$ cat src/rtl/alu_pkg.sv
// Shared ALU definitions: operand width, multiply/divide opcodes, sequencer state
// encoding and small opcode decode helpers.
package alu_pkg;

  localparam int WIDTH = 32;

  localparam logic [3:0] OP_MUL  = 4'ha;
  localparam logic [3:0] OP_DIV  = 4'hb;
  localparam logic [3:0] OP_MULU = 4'hc;
  localparam logic [3:0] OP_DIVU = 4'hd;

  typedef enum logic [1:0] {
    IDLE = 2'd0,
    RUN  = 2'd1,
    FIX  = 2'd2
  } state_t;

  function automatic logic op_valid(input logic [3:0] op);
    return (op == OP_MUL) || (op == OP_DIV) || (op == OP_MULU) || (op == OP_DIVU);
  endfunction

  function automatic logic op_is_div(input logic [3:0] op);
    return (op == OP_DIV) || (op == OP_DIVU);
  endfunction

  function automatic logic op_is_signed(input logic [3:0] op);
    return (op == OP_MUL) || (op == OP_DIV);
  endfunction

endpackage

$ cat src/rtl/muldiv_step.sv
// One iteration of the sequential multiplier/divider: a shift-add step on {hi,lo}
// for multiply, or a restoring subtract step producing one quotient bit for divide.
module muldiv_step #(
  parameter int WIDTH = 32
) (
  input  logic             div_i,
  input  logic [WIDTH-1:0] hi_i,
  input  logic [WIDTH-1:0] lo_i,
  input  logic [WIDTH-1:0] b_i,
  output logic [WIDTH-1:0] hi_o,
  output logic [WIDTH-1:0] lo_o
);

  logic [WIDTH:0] sum;
  logic [WIDTH:0] rem_shift;
  logic           ge;

  always_comb begin
    sum       = {1'b0, hi_i} + {1'b0, (lo_i[0] ? b_i : {WIDTH{1'b0}})};
    // 33-bit partial remainder: previous remainder shifted left with the next dividend bit
    rem_shift = {hi_i, lo_i[WIDTH-1]};
    ge        = (rem_shift >= {1'b0, b_i});
    hi_o      = sum[WIDTH:1];
    lo_o      = {sum[0], lo_i[WIDTH-1:1]};
    if (div_i) begin
      hi_o = ge ? WIDTH'(rem_shift - {1'b0, b_i}) : rem_shift[WIDTH-1:0];
      lo_o = {lo_i[WIDTH-2:0], ge};
    end
  end

endmodule

$ cat src/rtl/muldiv_seq.sv
// Sequential 32x32 multiply / 32/32 divide, signed and unsigned; 33-cycle latency
// (1 cycle for divide by zero), start ignored while busy or with an unknown opcode.
module muldiv_seq #(
  parameter int WIDTH = alu_pkg::WIDTH
) (
  input  logic             clk,
  input  logic             rst,
  input  logic             start,
  input  logic [3:0]       opcode,
  input  logic [WIDTH-1:0] data0,
  input  logic [WIDTH-1:0] data1,
  output logic             busy,
  output logic             done,
  output logic [WIDTH-1:0] out_hi,
  output logic [WIDTH-1:0] out_lo,
  output logic             div_by_zero
);

  import alu_pkg::*;

  state_t           state_q;
  logic [4:0]       cnt_q;
  logic             div_q;
  logic             neg_lo_q;
  logic             neg_hi_q;
  logic             dbz_q;
  logic [WIDTH-1:0] hi_q, lo_q, b_q;
  logic [WIDTH-1:0] hi_d, lo_d;
  logic             busy_q, done_q, dbz_out_q;
  logic [WIDTH-1:0] out_hi_q, out_lo_q;

  logic             in_div, a_neg, b_neg;
  logic [WIDTH-1:0] a_mag, b_mag;
  logic [2*WIDTH-1:0] prod_fix;

  assign in_div   = op_is_div(opcode);
  assign a_neg    = op_is_signed(opcode) & data0[WIDTH-1];
  assign b_neg    = op_is_signed(opcode) & data1[WIDTH-1];
  assign a_mag    = a_neg ? -data0 : data0;
  assign b_mag    = b_neg ? -data1 : data1;
  assign prod_fix = neg_lo_q ? -{hi_q, lo_q} : {hi_q, lo_q};

  muldiv_step #(.WIDTH(WIDTH)) u_step (
    .div_i (div_q),
    .hi_i  (hi_q),
    .lo_i  (lo_q),
    .b_i   (b_q),
    .hi_o  (hi_d),
    .lo_o  (lo_d)
  );

  always_ff @(posedge clk or posedge rst) begin
    if (rst) begin
      state_q   <= IDLE;
      cnt_q     <= '0;
      div_q     <= 1'b0;
      neg_lo_q  <= 1'b0;
      neg_hi_q  <= 1'b0;
      dbz_q     <= 1'b0;
      hi_q      <= '0;
      lo_q      <= '0;
      b_q       <= '0;
      busy_q    <= 1'b0;
      done_q    <= 1'b0;
      out_hi_q  <= '0;
      out_lo_q  <= '0;
      dbz_out_q <= 1'b0;
    end else begin
      done_q <= 1'b0;
      case (state_q)
        IDLE: begin
          if (start && op_valid(opcode)) begin
            busy_q   <= 1'b1;
            cnt_q    <= '0;
            div_q    <= in_div;
            neg_lo_q <= a_neg ^ b_neg;
            neg_hi_q <= a_neg;
            hi_q     <= '0;
            // multiply keeps the multiplier in lo so its bits shift out as the product shifts in
            lo_q     <= in_div ? a_mag : b_mag;
            b_q      <= in_div ? b_mag : a_mag;
            if (in_div && (data1 == '0)) begin
              dbz_q   <= 1'b1;
              hi_q    <= data0;
              state_q <= FIX;
            end else begin
              dbz_q   <= 1'b0;
              state_q <= RUN;
            end
          end
        end
        RUN: begin
          hi_q  <= hi_d;
          lo_q  <= lo_d;
          cnt_q <= cnt_q + 5'd1;
          if (cnt_q == 5'd31) state_q <= FIX;
        end
        FIX: begin
          if (dbz_q) begin
            out_hi_q  <= hi_q;
            out_lo_q  <= '1;
            dbz_out_q <= 1'b1;
          end else if (div_q) begin
            out_hi_q  <= neg_hi_q ? -hi_q : hi_q;
            out_lo_q  <= neg_lo_q ? -lo_q : lo_q;
            dbz_out_q <= 1'b0;
          end else begin
            out_hi_q  <= prod_fix[2*WIDTH-1:WIDTH];
            out_lo_q  <= prod_fix[WIDTH-1:0];
            dbz_out_q <= 1'b0;
          end
          busy_q  <= 1'b0;
          done_q  <= 1'b1;
          state_q <= IDLE;
        end
        default: state_q <= IDLE;
      endcase
    end
  end

  assign busy        = busy_q;
  assign done        = done_q;
  assign out_hi      = out_hi_q;
  assign out_lo      = out_lo_q;
  assign div_by_zero = dbz_out_q;

endmodule
$ cat config.mk
export PLATFORM = ihp-sg13g2
export DESIGN_NAME = muldiv_seq
export DESIGN_NICKNAME = d
export VERILOG_FILES = /design/src/rtl/alu_pkg.sv /design/src/rtl/muldiv_step.sv /design/src/rtl/muldiv_seq.sv
export SDC_FILE = /design/constraint.sdc
export NUM_CORES = 1
export LEC_CHECK = 0
export BUFFER_PORTS_ARGS = -buffer_cell sg13g2_buf_2
export CELL_PAD_IN_SITES_DETAIL_PLACEMENT = 0
export CELL_PAD_IN_SITES_GLOBAL_PLACEMENT = 1
export CORE_UTILIZATION = 51
export CTS_CLUSTER_SIZE = 8
export DETAILED_ROUTE_END_ITERATION = 7
export PLACE_DENSITY_LB_ADDON = 0.1
export SLEW_MARGIN = 20
export SYNTH_ARGS = -nofsm -noshare
export SYNTH_HDL_FRONTEND = slang
export SYNTH_SLANG_ARGS = --single-unit
$ cat constraint.sdc
create_clock -name clk -period 7.9 [get_ports clk]
set_clock_uncertainty 0.05 [all_clocks]
set_input_delay 1.58 -clock clk [delete_from_list [all_inputs] [get_ports clk]]
set_output_delay 1.58 -clock clk [all_outputs]
set_load 0.02 [all_outputs]
==> flow_summary.json <==
{
  "via_per_inst": 6.69,
  "clock_path_buffers": 3,
  "violations": "max-fanout violations",
  "reg2reg_depth": 16,
  "die_h_um": 272,
  "max_freq_mhz": 232,
  "critPathTopFamily": "simple AND/OR/NAND/NOR gates",
  "wl_per_cell_um": 31.1,
  "grt_overflow_total": 0,
  "worstSetupStartpoint": "data1[0]",
  "cts.htree.levels": 5,
  "worstSetupPathType": "in -> reg",
  "ys_types": 38,
  "synth.avg_cell_area_um2": 12.5,
  "taps": 0,
  "slowest_stage": "nor2b_1",
  "drt-total-wl_mm": 75.3,
  "clkLatencyLatePin_ns": 0.38,
  "vias": 16185,
  "ctsHoldBuffers": 0,
  "outcome": "finished, violations left",
  "antenna_found_initial": 0,
  "drv_fanout": 1,
  "critPathMaxFanout": 8,
  "crit_chain": "buf_2 > nor4_2 > and4_1 > nand4_1 > or4_1 > nor3_1 > nor2b_1 > nand3_1 > nor2_1 > and3_1 > or2_1 > buf_1 > buf_1 > buf_1 > nand3_1 > o21ai_1 > a22oi_1 > o21ai_1",
  "grt_max_degree": 17,
  "regToRegEndpoint": "hi_q[8]$_DFFE_PP0P_",
  "netlist.area_leader.share_pct": 29.8,
  "slew_viol_final": 0,
  "drive_gt1_share_pct": 8.35,
  "grt_pass1_vias": 15575,
  "dieArea_um2": 73900,
  "grt_pass1_wl_mm": 112,
  "root_buffer": "buf_8",
  "n_fill_cell": 3253,
  "regToRegSetupSlack_ns": 3.72,
  "start_kind": "input pin",
  "nNetsFinal": 2479,
  "crit_path_frequent_cell": "buf_1",
  "core_um2": 55300,
  "min_path_type": "reg -> reg",
  "power_density_nw_per_um2": 189,
  "synth_nets": 2357,
  "area_delta_synth_final_pct": 7.32,
  "tightest_slew_ns": 0.689,
  "slew_headroom_pct": 72.5,
  "ir_drop_mv": 4.67,
  "dp_hpwl_mm": 60.4,
  "wl_metal3_mm": 34.3,
  "dr_wl_metal4_mm": 4.25,
  "ys_seq_area_share_pct": 29.8,
  "yosysWarningCount": 1,
  "swShare_pct": 40.6,
  "r2r_start": "hi_q[5]$_DFFE_PP0P_",
  "power_switching_uw": 2350,
  "io_pins": 138,
  "synth_seq_cells": 174,
  "p_leak_uw": 1.68,
  "postCtsSetupRepairBufs": 0,
  "period_share_pct": 54.4,
  "crit_arrival_ns": 4.50,
  "first_pass_iters": 5,
  "slowest_delay_ns": 0.28,
  "wl_metal2_mm": 36.5,
  "row_count": 62,
  "post-route-drc-count": 0,
  "synth_area_um2": 28600,
  "path_buf_inv": 4,
  "finalHoldViolations": 0,
  "highest_layer": "Metal5",
  "max_cap_viol_count": 0,
  "endpoint": "hi_q[13]$_DFFE_PP0P_",
  "io_buffers": 137,
  "cp.required_ns": 8.10,
  "cts_buffers": 49,
  "end_kind": "register",
  "synth_area_leader_cell": "dfrbpq_1",
  "syn_inst": 2286,
  "timing.setup.tns_ns": 0,
  "synth_area_leaders": "dfrbpq_1 30%, o21ai_1 9.0%, xnor2_1 9.0%",
  "total_power_uw": 5790,
  "rsz0062_at_grt": "no",
  "combPwrFrac_pct": 48.4,
  "place_congestion": 0.553,
  "start_util_pct": 51.7,
  "cts_sinks": 174,
  "clockPowerShare_pct": 16.3,
  "setup_viol": 0,
  "cp.depth": 18,
  "p_int_uw": 3440,
  "cts_tree": "done",
  "clkTransAtPathRegs_ns": 0.03,
  "diodes": 0,
  "track_usage_pct": 13.1,
  "drt_iter0_drc": 1144,
  "period_minus_slack_ns": 4.30,
  "cts.repair.resized": 0,
  "die_w_um": 272,
  "antenna_left": 0,
  "seq_power_share_pct": 35.3
}
-- through the flow --
step                util [%]  setup WS, ns  hold WS [ns]  instance area (µm²)  std cells
floorplan                  -          3.11         0.218                28600       2286
global placement        52.6          3.37         0.221                29100       2357
detailed placement      52.6          3.29         0.226                29100       2357
CTS                     55.5          3.66         0.234                30700       2420
global route            55.5          3.30         0.242                30700       2420
finish                  55.5          3.60         0.231                30700       2420
-- layout by cell type (no fill, tap or decap), types with 2 or more instances in the layout --
cell	netlist	layout
a21o_1	27	27
a21oi_1	176	176
a21oi_2	2	2
a221oi_1	48	48
a22oi_1	71	71
and2_1	47	47
and3_1	10	10
and4_1	3	3
buf_1	253	228
buf_16	1	16
buf_2	21	137
buf_8	4	33
dfrbpq_1	174	174
inv_1	103	117
inv_2	2	2
mux2_1	30	30
nand2_1	266	266
nand2_2	3	3
nand2b_1	59	59
nand3_1	70	70
nand3b_1	10	10
nand4_1	22	22
nor2_1	190	190
nor2b_1	40	40
nor2b_2	2	2
nor3_1	36	36
nor3_2	2	2
nor4_1	22	22
nor4_2	3	3
o21ai_1	285	285
or2_1	29	29
or3_1	7	7
or4_1	5	5
xnor2_1	177	177
xor2_1	69	69
-- cell families after synthesis --
logic type / Yosys count / share of synthesized area (%)
compound gates: 610 / 21.1
xor+xnor: 246 / 12.5
buf+inv: 399 / 10.3
flops: 174 / 29.8
mux: 30 / 1.90
simple gates: 827 / 24.4
-- worst min path at each step --
stage / end / cells after the start / slack (ns) / startpoint
5_1_grt: out_hi[30]$_DFFE_PP0P_ / 2 / 0.24 / out_hi[30]$_DFFE_PP0P_
2_1_floorplan: cnt_q[3]$_DFFE_PP0P_ / 1 / 0.22 / cnt_q[3]$_DFFE_PP0P_
3_5_place_dp: out_hi[8]$_DFFE_PP0P_ / 2 / 0.23 / out_hi[8]$_DFFE_PP0P_
6_report: out_hi[8]$_DFFE_PP0P_ / 2 / 0.23 / out_hi[8]$_DFFE_PP0P_
3_3_place_gp: b_q[18]$_DFFE_PP0P_ / 2 / 0.22 / b_q[18]$_DFFE_PP0P_
4_1_cts: out_hi[8]$_DFFE_PP0P_ / 2 / 0.23 / out_hi[8]$_DFFE_PP0P_
-- synth_stat cells (all sizes together) --
cell type and instances:
buf 294, o21ai 285, nand2 269, nor2 191, a21oi 178, xnor2 177
dfrbpq 174, inv 105, a22oi 71, nand3 70, xor2 69, nand2b 59
a221oi 48, and2 47, nor2b 42, nor3 38, mux2 30, or2 29
a21o 28, nor4 25, nand4 22, and3 10, nand3b 10, or3 7
or4 5, and4 3
-- power by group through the flow --
| stage | registers [µW] | clock network (µW) | logic [µW] |
|---|---|---|---|
| floorplan | 1910 | 0 | 2230 |
| global placement | 2040 | 0 | 2720 |
| detailed placement | 2050 | 0 | 2760 |
| CTS | 2040 | 941 | 2770 |
| global route | 2090 | 982 | 3090 |
| finish | 2040 | 942 | 2800 |
-- sequential cells by signal, indices dropped and copies added (netlist names) --
signal and count:
div_by_zero 1, out_lo 32, state_q 2, div_q 1, busy 1, done 1
out_hi 32, cnt_q 5, dbz_q 1, b_q 32, hi_q 32, neg_hi_q 1
lo_q 32, neg_lo_q 1
-- worst register-to-register path: stages, from the launching register on --
cell and delay, ns:
dfrbpq_1 0.35, inv_1 0.30, a221oi_1 0.36, nand3b_1 0.18, a21oi_2 0.12, o21ai_1 0.20
nand3_1 0.12, nand4_1 0.21, a221oi_1 0.39, a21o_2 0.18, nand3_1 0.24, a22oi_1 0.39
buf_1 0.30, buf_1 0.24, nand2_1 0.10, xor2_1 0.12, a221oi_1 0.18
-- per-layer routing --
| layer | track usage (%) | up-vias |
|---|---|---|
| Metal5 | 0 | - |
| Metal4 | 0.680 | 15 |
| Metal3 | 21.5 | 576 |
| Metal2 | 31.1 | 7589 |
| Metal1 | - | 8005 |
-- final cells by class --
cell class	count	area [µm²]	share of cell area, %
multi-input combinational	1713	17100	55.8
inverter	105	575	1.87
clock buffer	49	1500	4.90
clock inverter	14	76.2	0.248
sequential	174	8520	27.8
timing repair buffer	365	2900	9.44
Note: power is estimated with default switching activity, not from simulation.
